### config.mk
export PLATFORM = asap7
export DESIGN_NAME = bpm_lookup_arbiter_flat
export DESIGN_NICKNAME = d
export VERILOG_FILES = /design/src/rtl/bpm_lookup_arbiter_if.sv /design/src/rtl/bpm_lookup_arbiter.sv /design/src/flat_wrapper.sv
export SDC_FILE = /design/constraint.sdc
export NUM_CORES = 1
export LEC_CHECK = 0
export BUFFER_PORTS_ARGS = -buffer_cell BUFx2_ASAP7_75t_R
export CAP_MARGIN = 30
export CORE_MARGIN = 1
export CORE_UTILIZATION = 48
export CORNER = BC
export DETAILED_ROUTE_END_ITERATION = 12
export PLACE_DENSITY_LB_ADDON = 0.08
export SETUP_SLACK_MARGIN = 30.0
export SLEW_MARGIN = 20
export SYNTH_ARGS = -nofsm -noshare
export SYNTH_HDL_FRONTEND = slang
export SYNTH_SLANG_ARGS = --single-unit
### constraint.sdc
# times in ps, capacitances in fF
create_clock -name clk -period 680 [get_ports clk]
set_clock_uncertainty 15 [all_clocks]
set_input_delay 34 -clock clk [delete_from_list [all_inputs] [get_ports clk]]
set_output_delay 34 -clock clk [all_outputs]
set_load 1 [all_outputs]
### src/rtl/bpm_lookup_arbiter_if.sv
// Two-deck period-to-BPM lookup bus: deck requests, shared table port and
// per-deck responses.
interface bpm_lookup_arbiter_if #(
  parameter int unsigned DATA_IN_BITS  = 11,
  parameter int unsigned DATA_OUT_BITS = 16
);
  logic [1:0]               req_valid;
  logic [DATA_IN_BITS-1:0]  req_period_a;
  logic [DATA_IN_BITS-1:0]  req_period_b;
  logic [1:0]               req_ready;
  logic [DATA_IN_BITS-1:0]  lut_period;
  logic [DATA_OUT_BITS-1:0] lut_bpm;
  logic [1:0]               rsp_valid;
  logic [DATA_OUT_BITS-1:0] rsp_bpm;
  logic                     rsp_error;
  logic                     busy;

  modport master (
    output req_valid, req_period_a, req_period_b, lut_bpm,
    input  req_ready, lut_period, rsp_valid, rsp_bpm, rsp_error, busy
  );

  modport slave (
    input  req_valid, req_period_a, req_period_b, lut_bpm,
    output req_ready, lut_period, rsp_valid, rsp_bpm, rsp_error, busy
  );
endinterface

### src/rtl/bpm_lookup_arbiter.sv
// Round-robin arbiter sharing one period-to-BPM table between two decks.
// BPM_CLAMP_EN: saturate out-of-range periods and look them up instead of failing fast.
module bpm_lookup_arbiter #(
  parameter int unsigned DATA_IN_BITS  = 11,
  parameter int unsigned DATA_OUT_BITS = 16,
  parameter int unsigned MIN_PERIOD    = 1181,
  parameter int unsigned MAX_PERIOD    = 1378,
  parameter int unsigned LUT_LATENCY   = 2
) (
  input logic clk,
  input logic rst,
  bpm_lookup_arbiter_if.slave bus
);

  localparam int unsigned CNT_W = ($clog2(LUT_LATENCY + 1) > 0) ? $clog2(LUT_LATENCY + 1) : 1;
  localparam logic [DATA_IN_BITS-1:0] P_MIN = DATA_IN_BITS'(MIN_PERIOD);
  localparam logic [DATA_IN_BITS-1:0] P_MAX = DATA_IN_BITS'(MAX_PERIOD);

  typedef enum logic [1:0] {S_IDLE, S_WAIT, S_RESP} state_t;

  state_t                   r_state;
  logic                     r_rr_b;
  logic                     r_id;
  logic                     r_err;
  logic [CNT_W-1:0]         r_cnt;
  logic [DATA_IN_BITS-1:0]  r_lut_period;
  logic [DATA_OUT_BITS-1:0] r_rsp_bpm;
  logic                     r_rsp_error;
  logic [1:0]               r_rsp_valid;

  logic                     w_accept;
  logic                     w_grant_b;
  logic [DATA_IN_BITS-1:0]  w_period;
  logic                     w_in_range;
  logic [DATA_IN_BITS-1:0]  w_sat_period;

  // r_rr_b set means deck B wins a tie; a lone requester always wins.
  always_comb begin
    w_accept     = (r_state == S_IDLE) && (|bus.req_valid) && !rst;
    w_grant_b    = bus.req_valid[1] && (!bus.req_valid[0] || r_rr_b);
    w_period     = w_grant_b ? bus.req_period_b : bus.req_period_a;
    w_in_range   = (w_period >= P_MIN) && (w_period <= P_MAX);
    w_sat_period = (w_period < P_MIN) ? P_MIN : ((w_period > P_MAX) ? P_MAX : w_period);
    bus.req_ready = '0;
    if (w_accept) begin
      bus.req_ready = w_grant_b ? 2'b10 : 2'b01;
    end
  end

  always_ff @(posedge clk) begin
    if (rst) begin
      r_state      <= S_IDLE;
      r_rr_b       <= 1'b0;
      r_id         <= 1'b0;
      r_err        <= 1'b0;
      r_cnt        <= '0;
      r_lut_period <= P_MIN;
      r_rsp_bpm    <= '0;
      r_rsp_error  <= 1'b0;
      r_rsp_valid  <= '0;
    end else begin
      r_rsp_valid <= '0;
      case (r_state)
        S_IDLE: begin
          if (w_accept) begin
            r_id   <= w_grant_b;
            r_rr_b <= !w_grant_b;
            r_err  <= !w_in_range;
            r_cnt  <= '0;
`ifdef BPM_CLAMP_EN
            r_lut_period <= w_sat_period;
            r_state      <= S_WAIT;
`else
            if (w_in_range) begin
              r_lut_period <= w_period;
              r_state      <= S_WAIT;
            end else begin
              r_rsp_bpm   <= '0;
              r_rsp_error <= 1'b1;
              r_rsp_valid <= w_grant_b ? 2'b10 : 2'b01;
              r_state     <= S_RESP;
            end
`endif
          end
        end
        S_WAIT: begin
          if (r_cnt == CNT_W'(LUT_LATENCY)) begin
            r_rsp_bpm   <= bus.lut_bpm;
            r_rsp_error <= r_err;
            r_rsp_valid <= r_id ? 2'b10 : 2'b01;
            r_state     <= S_RESP;
          end else begin
            r_cnt <= r_cnt + 1'b1;
          end
        end
        S_RESP:  r_state <= S_IDLE;
        default: r_state <= S_IDLE;
      endcase
    end
  end

`ifndef BPM_CLAMP_EN
  logic w_sat_unused;
  assign w_sat_unused = ^w_sat_period;
`endif

  assign bus.lut_period = r_lut_period;
  assign bus.rsp_bpm    = r_rsp_bpm;
  assign bus.rsp_error  = r_rsp_error;
  assign bus.rsp_valid  = r_rsp_valid;
  assign bus.busy       = (r_state != S_IDLE);

endmodule
### src/flat_wrapper.sv
// flat-port wrapper written by rule: the top's interface ports become plain ports
module bpm_lookup_arbiter_flat 
#(
  parameter int unsigned DATA_IN_BITS  = 11,
  parameter int unsigned DATA_OUT_BITS = 16,
  parameter int unsigned MIN_PERIOD    = 1181,
  parameter int unsigned MAX_PERIOD    = 1378,
  parameter int unsigned LUT_LATENCY   = 2
)
  (clk, rst, bus_req_valid, bus_req_period_a, bus_req_period_b, bus_lut_bpm, bus_req_ready, bus_lut_period, bus_rsp_valid, bus_rsp_bpm, bus_rsp_error, bus_busy);
  bpm_lookup_arbiter_if #(.DATA_IN_BITS(DATA_IN_BITS), .DATA_OUT_BITS(DATA_OUT_BITS)) bus_i ();
  input logic clk;
  input logic rst;
  input wire logic [$bits(bus_i.req_valid)-1:0] bus_req_valid;
  input wire logic [$bits(bus_i.req_period_a)-1:0] bus_req_period_a;
  input wire logic [$bits(bus_i.req_period_b)-1:0] bus_req_period_b;
  input wire logic [$bits(bus_i.lut_bpm)-1:0] bus_lut_bpm;
  output wire logic [$bits(bus_i.req_ready)-1:0] bus_req_ready;
  output wire logic [$bits(bus_i.lut_period)-1:0] bus_lut_period;
  output wire logic [$bits(bus_i.rsp_valid)-1:0] bus_rsp_valid;
  output wire logic [$bits(bus_i.rsp_bpm)-1:0] bus_rsp_bpm;
  output wire logic [$bits(bus_i.rsp_error)-1:0] bus_rsp_error;
  output wire logic [$bits(bus_i.busy)-1:0] bus_busy;
  assign bus_i.req_valid = bus_req_valid;
  assign bus_i.req_period_a = bus_req_period_a;
  assign bus_i.req_period_b = bus_req_period_b;
  assign bus_i.lut_bpm = bus_lut_bpm;
  assign bus_req_ready = bus_i.req_ready;
  assign bus_lut_period = bus_i.lut_period;
  assign bus_rsp_valid = bus_i.rsp_valid;
  assign bus_rsp_bpm = bus_i.rsp_bpm;
  assign bus_rsp_error = bus_i.rsp_error;
  assign bus_busy = bus_i.busy;
  bpm_lookup_arbiter #(.DATA_IN_BITS(DATA_IN_BITS), .DATA_OUT_BITS(DATA_OUT_BITS), .MIN_PERIOD(MIN_PERIOD), .MAX_PERIOD(MAX_PERIOD), .LUT_LATENCY(LUT_LATENCY)) u_core (.clk(clk), .rst(rst), .bus(bus_i));
endmodule
**Yosys cells after proc, flatten, opt, wreduce, memory -nomap -nowiden**

Index checks and enable logic that the tools add are counted.
W data, S select, Z words.

- Flip-flop bits (word level): 37
- Bits of input ports: 42
- Logic and storage cells: 59

- $add $sub $neg: 1
- Order comparisons: 2
- Equality and inequality tests: 6
- Multiplexer cells: 23
- Reductions and logical operators: 18

Operators with widths:

| kind | count |
|---|---|
| $mux W16 | 3 |
| $pmux W16 S2 | 1 |
| $mux W2 | 11 |
| $pmux W2 S2 | 3 |
| $ge A11 B11 Y1 const B | 1 |
| $le A11 B11 Y1 const B | 1 |
| $mux W11 | 1 |
| $reduce_and A3 Y1 | 2 |
| $logic_and A1 B1 Y1 | 4 |
| $logic_not A1 Y1 | 4 |
| $ne A2 B1 Y1 const B | 2 |
| $ne A2 B2 Y1 const B | 2 |
| $reduce_and A2 Y1 | 2 |
| $reduce_and A4 Y1 | 1 |
| $reduce_bool A2 Y1 | 2 |
| $mux W1 | 3 |
| $add A2 B1 Y2 const B | 1 |
| $eq A2 B1 Y1 const B | 1 |
| $eq A2 B2 Y1 const B | 1 |
| $logic_not A2 Y1 | 1 |
| $pmux W1 S2 | 1 |
| $reduce_or A2 Y1 | 1 |
| $logic_or A1 B1 Y1 | 1 |

**Logic depth before layout (Yosys ltp)**

Gate-level depths: netlist of the first run.

- Depth after elaboration: 9
- Mapped depth: 10
- Mapped depth without buffers: 7

**Worst setup path before layout of the first run**

OpenSTA, ideal clock, no wires.

- Path kind: flip-flop to flip-flop
- Start point: reg u_core.r_rr_b
- End point: reg u_core.r_lut_period[7], in the netlist u_core.bus.lut_period[7]
- Library setup time: 15.1 ps
- Data arrival time: 219.2 ps
- Data required time: 649.9 ps
- Setup slack: 430.7 ps
- Stages on the path, launching flop included: 9
- Path buffers: 1
- Period minus slack after synthesis: 249.3 ps
- Path through: DFFHQNx1 > NAND2x2 > BUFx3 > AND3x1 > OA222x2 > OA31x2 > AND2x4 > AO21x2 > OA22x2

- Longest elaborated chain between the ends: 6

Ends and longest elaborated chain:

| item | RTL line | text |
|---|---|---|
| from (decl) | bpm_lookup_arbiter.sv:22 | `logic r_rr_b;` |
| from (signal assigned) | bpm_lookup_arbiter.sv:67 | `r_rr_b <= !w_grant_b;` |
| $logic_or A1 B1 Y1 * | bpm_lookup_arbiter.sv:40 | `w_grant_b = bus.req_valid[1] && (!bus.req_valid[0] \|\| r_rr_b);` |
| $logic_and A1 B1 Y1 * | bpm_lookup_arbiter.sv:40 |  |
| $mux W11 * | bpm_lookup_arbiter.sv:41 | `w_period = w_grant_b ? bus.req_period_b : bus.req_period_a;` |
| $ge A11 B11 Y1 / $le A11 B11 Y1 (equally long branches) | bpm_lookup_arbiter.sv:42 | `w_in_range = (w_period >= P_MIN) && (w_period <= P_MAX);` |
| $logic_and A1 B1 Y1 | bpm_lookup_arbiter.sv:42 |  |
| $reduce_and A3 Y1 (no line) | -- |  |
| to (signal assigned) | bpm_lookup_arbiter.sv:75 | `r_lut_period <= w_period;` |
| to (decl) | bpm_lookup_arbiter.sv:26 | `logic [DATA_IN_BITS-1:0] r_lut_period;` |

Mark *: on every way between the ends. The rest lies on a longest branch, timed or not.
A chain may end at the register's enable or synchronous reset.

**Worst setup path in the final report of the first run**

- Start point: in rst
- End point: out bus_req_ready[1]

- Longest elaborated chain between the ends: 3

Ends and longest elaborated chain:

| item | RTL line | text |
|---|---|---|
| from (decl) | flat_wrapper.sv:13 | `input logic rst;` |
| $logic_not A1 Y1 | bpm_lookup_arbiter.sv:39 | `w_accept = (r_state == S_IDLE) && (\|bus.req_valid) && !rst;` |
| $logic_and A1 B1 Y1 | bpm_lookup_arbiter.sv:39 |  |
| $mux W2 | bpm_lookup_arbiter.sv:45 | `if (w_accept) begin` |
| to (decl) | flat_wrapper.sv:18 | `output wire logic [$bits(bus_i.req_ready)-1:0] bus_req_ready;` |

Every way passes these cells.

==> results of run 1 <==
-- cell usage after synthesis (2+ instances only) --
cell type	n
AND2x2	7
AOI21x1	13
AND2x4	2
AO32x1	16
INVx1	42
OR2x2	4
DFFHQNx1	37
OR4x1	4
AND3x1	37
AND4x1	2
NAND2x1	9
NOR2x1	10
AO221x1	3
AO21x2	12
OA21x2	8
NAND2x2	2
OR3x1	3
AO21x1	24
BUFx2	9
BUFx6f	3
OA211x2	6
-- worst register-to-register path, stage delays in order, from the launching register on --
cell and delay, ps:
DFFHQNx1 53, NAND2x2 23, AND2x2 27, OR5x1 38, AO221x1 23, AO22x2 31, AO21x2 41, AO21x2 29
-- worst paths after layout --
| path | slack [ps] | startpoint | end |
|---|---|---|---|
| max | 393 | rst | bus_req_ready[1] |
| min | 6 | bus_lut_bpm[15] | u_core.bus.rsp_bpm[15]$_SDFFE_PP0P_ |
| max reg2reg | 399 | u_core.r_rr_b$_SDFFE_PP0P_ | u_core.bus.rsp_bpm[13]$_SDFFE_PP0P_ |
| min reg2reg | 22 | u_core.bus.lut_period[8]$_SDFFE_PP0P_ | u_core.bus.lut_period[8]$_SDFFE_PP0P_ |
-- registers in the layout, indices dropped and copies added, names as in the netlist --
| signal | cells |
|---|---|
| u_core.r_id | 1 |
| u_core.bus.rsp_bpm | 16 |
| u_core.r_cnt | 2 |
| u_core.bus.rsp_error | 1 |
| u_core.r_err | 1 |
| u_core.r_rr_b | 1 |
| u_core.bus.rsp_valid | 2 |
| u_core.r_state | 2 |
| u_core.bus.lut_period | 11 |
-- logic make-up after synthesis --
kind of cell / Yosys count
DFF: 37
AOI/OAI and AO/OA: 88
and+or+nand+nor: 84
xor gates and xnor gates: 1
buffers and inverters: 57
-- routing by layer --
metal	vias to the layer above	global-route usage [%]	part of all wire (%)
M5	0	3.30	5.5
M2	1361	17.2	40
M1	1079	-	-
M6	0	0	0
M4	39	3.53	11
M3	176	15.2	44
M7	-	0	0
-- power by group through the flow --
stage / clock network, mW / registers [mW] / logic, mW
floorplan: 0 / 0.0952 / 0.0418
global placement: 0 / 0.0956 / 0.0522
detailed placement: 0 / 0.0956 / 0.0522
CTS: 0.0446 / 0.0922 / 0.0524
global route: 0.0469 / 0.0925 / 0.0548
finish: 0.0439 / 0.0922 / 0.0521
-- cell type report --
class / instances / area [µm²] / area share [%]
well taps: 58 / 1.69 / 4.44
clock buffers: 7 / 0.554 / 1.46
multi-input cells: 173 / 17.6 / 46.2
clock inverters: 1 / 0.0729 / 0.191
flip-flops and latches: 37 / 10.8 / 28.3
repair buffers: 75 / 5.47 / 14.4
inverters: 43 / 1.92 / 5.06
-- what timing repair did --
| item | CTS | global route |
|---|---|---|
| endpoints found under the setup margin | 0 | 0 |
| hold buffers | 1 | 0 |
| endpoints found under the hold margin | 3 | 0 |
==> impl_metrics.py, run 1 <==
metrics = {
    "setup_path": {
        "critPathRequiredTime_ps": 631,
        "crit_fanout": 39,
        "cp.arrival_ps": 238,
        "worstPathBufferInverterCount": 5,
        "cp_common_cell": "BUFx2",
        "cpPeakStageDelay_ps": 75,
        "r2r_cells": 7,
        "worst_setup_path_end_kind": "output port",
        "path_class": "input pin to output port",
        "crit_path_top_delay_cell": "INVx1",
        "path_cells": "BUFx2, BUFx2, INVx1, AND2x2, NAND2x1, INVx1, BUFx2",
        "start_kind": "input pin",
        "cpLargestDelayFamily": "buffers and inverters",
        "cp_num_cells": 7,
    },
    "grt": {
        "grt_max_degree": 40,
        "grt_pass1_wl_um": 1060,
        "overflow": 0,
        "grt_pass1_vias": 2474,
        "track_usage_pct": 8.01,
    },
    "clock_network": {
        "clock_sinks": 37,
        "cts_root_buf": "BUFx2",
        "cts_tree": "built",
        "clk-insertion-delay-late_ps": 39,
        "postCtsSetupRepairBufs": 0,
        "cts_max_level": 2,
        "clkTransAtPathRegs_ps": 25,
        "tritoncts.num_buffers": 5,
        "clock_path_buffers": 2,
        "cts_resized": 0,
    },
    "yosys": {
        "synth_compound_area_share_pct": 30.4,
        "ys.flop_type": "DFFHQNx1",
        "yosysWarnings": 1,
        "synth.distinct_cells": 35,
        "synth-xor-area-share_pct": 0.508,
        "ys_seq_area_share_pct": 34.2,
        "yosys-top-cells-area": "DFFHQNx1 (34%), AND3x1 (10%), AO21x1 (6.6%)",
        "ys_ff_latch": 37,
        "synthSimpleGateAreaFrac_pct": 24.7,
        "synth_fa_ha_area_share_pct": 0,
        "yosys.area.top_type_share_pct": 34.2,
        "synth_comb_area_leader": "compound AO/OA/AOI/OAI gates",
        "syn_area_um2": 31.6,
        "syn_nets": 309,
        "synth_area_per_cell_um2": 0.118,
        "syn_inst": 267,
        "synth_area_leader_cell": "DFFHQNx1",
        "async_flop_share_pct": 0,
    },
    "pwr": {
        "total_power_mw": 0.188,
        "power_switching_mw": 0.0600,
        "ir_drop_v": 0.00125,
        "sw_frac_of_total_pct": 31.9,
        "power.share.sequential_pct": 49.0,
        "clkPwrFrac_pct": 23.3,
        "power_density_nw_per_um2": 4940,
        "p_int_mw": 0.128,
        "p_leak_nw": 24.5,
        "combPwrFrac_pct": 27.7,
    },
    "timing": {
        "slew_headroom_pct": 41.3,
        "setup_tns_ps": 0,
        "rsz0062_at_grt": "no",
        "worstMarginPinSlew_ps": 188,
        "setup_viol": 0,
        "hold_viol_final": 0,
        "max_freq_mhz": 3490,
        "min_period_ps": 287,
        "finalMaxSlewViolations": 0,
        "fin_crit_sh_pct": 42.2,
        "hold_ws_ps": 5.76,
        "worst_slack_ps": 393,
    },
    "hold_path": {
        "hold_depth": 3,
        "hold_class": "input pin to flip-flop",
    },
    "floorplanning": {
        "die_y_um": 10.1,
        "core_area_um2": 63.0,
        "design.die.area_um2": 102,
        "io_pins": 75,
        "rows": 29,
        "dieWidth_um": 10.1,
        "initial_core_util_pct": 50.1,
    },
    "place": {
        "dp.cells": 385,
        "post-dp-hpwl_um": 511,
        "preCtsSetupSlack_ps": 385,
        "portBuffers": 74,
        "placed_cell_area_um2": 37.4,
        "gp_congestion": 0.531,
    },
    "drt": {
        "ant_nets": 0,
        "vias": 2655,
        "wl_m3_um": 288,
        "drcViolationCount": 0,
        "first_pass_iters": 2,
        "viasPerCell": 6.74,
        "drtIter0Drc": 64,
        "routed-wl-m4_um": 71,
        "routed_wl_um": 655,
        "wl_m2_um": 259,
        "wl_per_cell_um": 1.66,
    },
    "layout": {
        "nets": 377,
        "instances_no_fill": 394,
        "area_growth_syn_to_layout_pct": 20.5,
        "drive_gt1_share_pct": 39.3,
        "layout_common_cells": "BUFx2 (81), INVx1 (42), AND3x1 (37), DFFHQNx1 (37), AO21x1 (24)",
        "fin_area_um2": 38.1,
        "final_common_cell": "BUFx2",
        "diodes": 0,
        "fillerInstances": 413,
        "finish.utilization_pct": 60.4,
    },
    "run_status": {
        "status": "finished clean",
    },
    "job": {
        "max_cap_viol_count": 0,
    },
}
No activity file was read; power rests on OpenSTA's default activity.
==> inputs of run 2 (changes only) <==
Clock period 680 ps to 250 ps, I/O delays scaled along.
==> impl_metrics.py, run 2 (same netlist as run 1, synthesis figures left out) <==
metrics = {
    "hold_path": {
        "hold_class": "input pin to flip-flop",
        "hold_depth": 4,
    },
    "place": {
        "gp_congestion": 0.517,
        "post-dp-hpwl_um": 525,
        "portBuffers": 74,
        "preCtsSetupSlack_ps": -2.14,
    },
    "setup_path": {
        "cp_num_cells": 8,
        "critPathRequiredTime_ps": 273,
        "cpPeakStageDelay_ps": 52,
        "start_kind": "flip-flop",
        "crit_path_top_delay_cell": "DFFHQNx2",
        "r2r_cells": 8,
        "path_cells": "NAND2x2, BUFx6f, AO21x1, AO221x1, AO221x1, AO22x2, AO21x2, AO21x2",
        "cp.arrival_ps": 273,
        "worstPathBufferInverterCount": 1,
        "worst_setup_path_end_kind": "flip-flop",
        "crit_fanout": 17,
        "path_class": "flip-flop to flip-flop",
        "cpLargestDelayFamily": "compound AO/OA/AOI/OAI gates",
    },
    "layout": {
        "layout_common_cells": "BUFx2 (123), INVx1 (42), AND3x1 (37), DFFHQNx1 (35), AO21x1 (24)",
        "drive_gt1_share_pct": 49.2,
        "fillerInstances": 371,
        "diodes": 0,
        "area_growth_syn_to_layout_pct": 36.8,
        "largest_reg_flops": 16,
        "final_common_cell": "BUFx2",
        "nets": 441,
    },
    "grt": {
        "overflow": 0,
        "grt_pass1_wl_um": 1210,
        "grt_pass1_vias": 2880,
        "track_usage_pct": 9.07,
        "grt_max_degree": 39,
    },
    "drt": {
        "drcViolationCount": 0,
        "first_pass_iters": 4,
        "routed-wl-m4_um": 86,
        "wl_m2_um": 261,
        "vias": 2897,
        "drtIter0Drc": 100,
        "viasPerCell": 6.35,
        "ant_nets": 0,
        "wl_per_cell_um": 1.60,
        "wl_m3_um": 359,
        "routed_wl_um": 729,
    },
    "timing": {
        "hold_viol_final": 0,
        "fin_crit_sh_pct": 100,
        "worstMarginPinSlew_ps": 78.0,
        "worst_slack_ps": -0.437,
        "rsz0062_at_grt": "yes",
        "finalMaxSlewViolations": 0,
        "slew_headroom_pct": 75.6,
        "min_period_ps": 250,
        "max_freq_mhz": 3990,
        "setup_viol": 5,
    },
    "job": {
        "max_cap_viol_count": 0,
    },
    "floorplanning": {
        "die_y_um": 10.1,
        "dieWidth_um": 10.1,
        "rows": 29,
        "initial_core_util_pct": 50.1,
        "core_area_um2": 63.0,
        "design.die.area_um2": 102,
        "io_pins": 75,
    },
    "clock_network": {
        "cts_tree": "built",
        "clock_sinks": 37,
        "clock_path_buffers": 2,
        "cts_max_level": 2,
        "cts_root_buf": "BUFx2",
        "clkTransAtPathRegs_ps": 23,
        "tritoncts.num_buffers": 5,
        "clk-insertion-delay-late_ps": 38,
    },
    "pwr": {
        "power_density_nw_per_um2": 12900,
        "p_leak_nw": 28.7,
        "ir_drop_v": 0.00391,
        "total_power_mw": 0.556,
    },
    "run_status": {
        "status": "complete, but fails checks",
        "violations": "negative setup slack",
    },
}
## run 2: report_power, final
group | leakage, nW | total, mW | switching [mW] | internal [mW]
registers | 5.92 | 0.251 | 0.00914 | 0.241
clock network | 0.446 | 0.124 | 0.0704 | 0.0541
logic | 22.3 | 0.180 | 0.0876 | 0.0928
total | 28.7 | 0.556 | 0.167 | 0.388
## run 2: timing repair
action | in CTS | in global routing
setup buffers | 6 | 4
hold buffers | 44 | 0
endpoints found under the setup margin | 33 | 35
pin swaps | 2 | 3
gates resized for setup | 0 | 1
endpoints found under the hold margin | 32 | 0
## run 2: layout make-up
class / count / area, µm² / area share (%)
timing repair buffer: 139 / 10.6 / 24.4
clock buffer: 6 / 0.598 / 1.38
multi-input combinational: 173 / 17.6 / 40.8
tap: 58 / 1.69 / 3.91
sequential: 37 / 10.8 / 25.0
inverter: 43 / 1.92 / 4.45
## run 2: final timing paths
| kind | slack (ps) | to | from |
|---|---|---|---|
| hold reg to reg | 22 | u_core.bus.lut_period[8]$_SDFFE_PP0P_ | u_core.bus.lut_period[8]$_SDFFE_PP0P_ |
| setup reg to reg | -0.4 | u_core.bus.rsp_bpm[7]$_SDFFE_PP0P_ | u_core.r_rr_b$_SDFFE_PP0P_ |
| setup / recovery | -0.4 | u_core.bus.rsp_bpm[7]$_SDFFE_PP0P_ | u_core.r_rr_b$_SDFFE_PP0P_ |
| hold / removal | 0.3 | u_core.bus.lut_period[1]$_SDFFE_PP0P_ | bus_req_period_a[1] |
## run 2: worst min-delay path: cells and delay by family
kind	cells	cell delay (ps)
buf+inv	1	13
simple gates	1	11
compound gates	2	29
## run 2: metal layers
metal | share of wire [%] | track usage, % | up-vias
M7 | 0 | 0 | -
M2 | 36 | 18.4 | 1474
M5 | 3.0 | 2.92 | 0
M4 | 12 | 3.49 | 35
M3 | 49 | 19.1 | 183
M6 | 0 | 0 | 0
M1 | - | - | 1205
## run 2: stage by stage
step           std cells  hold slack [ps]  TNS, ps  area, µm²  utilization [%]
2_1_floorplan        267             7.32        0       31.7                -
3_3_place_gp         396             20.8        0       38.5             61.1
3_5_place_dp         396             20.7    -18.3       38.5             61.1
4_1_cts              452            0.122        0       42.9             68.0
5_1_grt              456            0.301    -62.5       43.2             68.6
6_report             456            0.312    -1.34       43.2             68.6
==> inputs of run 3 (changes only) <==
Settings changed: CORE_UTILIZATION 48 to 31, GPL_ROUTABILITY_DRIVEN from default to 0, MAX_ROUTING_LAYER from default to M5.
==> impl_metrics.py, run 3 (same netlist as run 1, synthesis figures left out) <==
metrics = {
    "run_status": {
        "status": "finished clean",
    },
    "floorplanning": {
        "design.die.area_um2": 146,
        "core_area_um2": 100,
        "initial_core_util_pct": 31.5,
        "rows": 37,
        "die_y_um": 12.1,
        "io_pins": 75,
        "dieWidth_um": 12.1,
    },
    "layout": {
        "layout_common_cells": "BUFx2 (129), INVx1 (42), AND3x1 (37), DFFHQNx1 (36), AO21x1 (24)",
        "instances_no_fill": 479,
        "final_common_cell": "BUFx2",
        "drive_gt1_share_pct": 49.6,
        "largest_reg_flops": 16,
        "diodes": 0,
        "area_growth_syn_to_layout_pct": 40.1,
        "fin_area_um2": 44.3,
        "nets": 447,
        "fillerInstances": 588,
    },
    "clock_network": {
        "clock_sinks": 37,
        "clk-insertion-delay-late_ps": 39,
        "clkTransAtPathRegs_ps": 26,
        "cts_root_buf": "BUFx2",
        "cts_max_level": 2,
        "cts_tree": "built",
        "tritoncts.num_buffers": 5,
        "clock_path_buffers": 2,
    },
    "timing": {
        "finalMaxSlewViolations": 0,
        "fin_crit_sh_pct": 100,
        "hold_viol_final": 0,
        "worstMarginPinSlew_ps": 70.1,
        "hold_ws_ps": 1.70,
        "setup_tns_ps": 0,
        "min_period_ps": 250,
        "slew_headroom_pct": 78.1,
        "rsz0062_at_grt": "yes",
        "max_freq_mhz": 4000,
        "setup_viol": 0,
    },
    "drt": {
        "first_pass_iters": 3,
        "routed_wl_um": 808,
        "vias": 2966,
        "drtIter0Drc": 36,
        "drcViolationCount": 0,
        "wl_per_cell_um": 1.69,
        "viasPerCell": 6.19,
        "ant_nets": 0,
    },
    "grt": {
        "use_m3_pct": 13.2,
        "track_usage_pct": 8.84,
        "overflow": 0,
        "busiest_layer": "M2",
        "grt_max_degree": 39,
        "grt_pass1_wl_um": 1320,
        "globalRoutem2Util_pct": 15.9,
        "m4_usage_pct": 1.84,
        "grt_pass1_vias": 2847,
    },
    "pwr": {
        "ir_drop_v": 0.00321,
        "p_leak_nw": 29.1,
        "power_density_nw_per_um2": 12500,
    },
    "setup_path": {
        "crit_path_top_delay_cell": "DFFHQNx2",
        "worstPathBufferInverterCount": 1,
        "path_cells": "AND2x4, OR4x1, AO221x1, AO221x1, AO22x2, BUFx6f, AO21x2, OAI22x1",
        "cpPeakStageDelay_ps": 54,
        "path_class": "flip-flop to flip-flop",
        "crit_fanout": 6,
        "cp.arrival_ps": 263,
        "critPathRequiredTime_ps": 263,
        "cpLargestDelayFamily": "compound AO/OA/AOI/OAI gates",
        "cp_common_cell": "AO221x1",
        "worst_setup_path_end_kind": "flip-flop",
        "start_kind": "flip-flop",
    },
    "place": {
        "placed_cell_area_um2": 39.3,
        "portBuffers": 74,
        "dp.cells": 415,
        "post-dp-hpwl_um": 584,
    },
    "hold_path": {
        "hold_class": "input pin to flip-flop",
    },
    "job": {
        "max_cap_viol_count": 0,
    },
}
==> run 3: repair_timing <==
action / CTS / global route
hold buffers: 49 / 0
resized for setup: 5 / 0
setup buffers: 5 / 1
endpoints found under the hold margin: 33 / 0
pin swaps: 3 / 8
gates cloned: 1 / 1
setup endpoints to repair: 34 / 34
==> run 3: worst paths after layout <==
kind,start,end,slack (ps),cells past startpoint
max,u_core.r_rr_b$_SDFFE_PP0P_,u_core.bus.lut_period[8]$_SDFFE_PP0P_,0.05,8
min,bus_req_valid[0],u_core.r_err$_SDFFE_PP0P_,2,4
max reg2reg,u_core.r_rr_b$_SDFFE_PP0P_,u_core.bus.lut_period[8]$_SDFFE_PP0P_,0.05,8
min reg2reg,u_core.bus.lut_period[8]$_SDFFE_PP0P_,u_core.bus.lut_period[8]$_SDFFE_PP0P_,21,1
==> run 3: where the power goes <==
part / internal (mW) / switching (mW) / total (mW)
Clock: 0.0417 / 0.0742 / 0.116
Sequential: 0.241 / 0.00907 / 0.250
Combinational: 0.0964 / 0.0903 / 0.187
==> run 3: routing by layer <==
metal | vias to the layer above | routed length [µm] | share of wire [%]
M1 | 1219 | - | -
M2 | 1572 | 349 | 43
M3 | 142 | 379 | 47
M4 | 33 | 52 | 6.4
M5 | 0 | 26 | 3.2
M6 | 0 | 0 | 0
M7 | - | 0 | 0
==> run 3: per-stage QoR <==
step                util, %  worst slack, ps  total power, mW
floorplan                 -             6.76            0.374
global placement       39.2             1.72            0.420
detailed placement     39.2            -1.07            0.420
CTS                    43.9             1.72            0.555
global route           44.1            -6.42            0.572
finish                 44.1           0.0513            0.553
==> run 3: layout make-up <==
| type | instances | area [µm²] | area share (%) |
|---|---|---|---|
| multi-input combinational | 174 | 17.7 | 40.0 |
| timing repair buffer | 144 | 11.1 | 25.1 |
| sequential | 37 | 10.8 | 24.4 |
| tap | 74 | 2.16 | 4.88 |
| inverter | 43 | 1.92 | 4.35 |
| clock buffer | 7 | 0.554 | 1.25 |
==> run 3: worst register-to-register path: stages, from the launching register on <==
cell	delay (ps)
DFFHQNx2	54
AND2x4	22
OR4x1	23
AO221x1	24
AO221x1	23
AO22x2	23
BUFx6f	16
AO21x2	24
OAI22x1	14
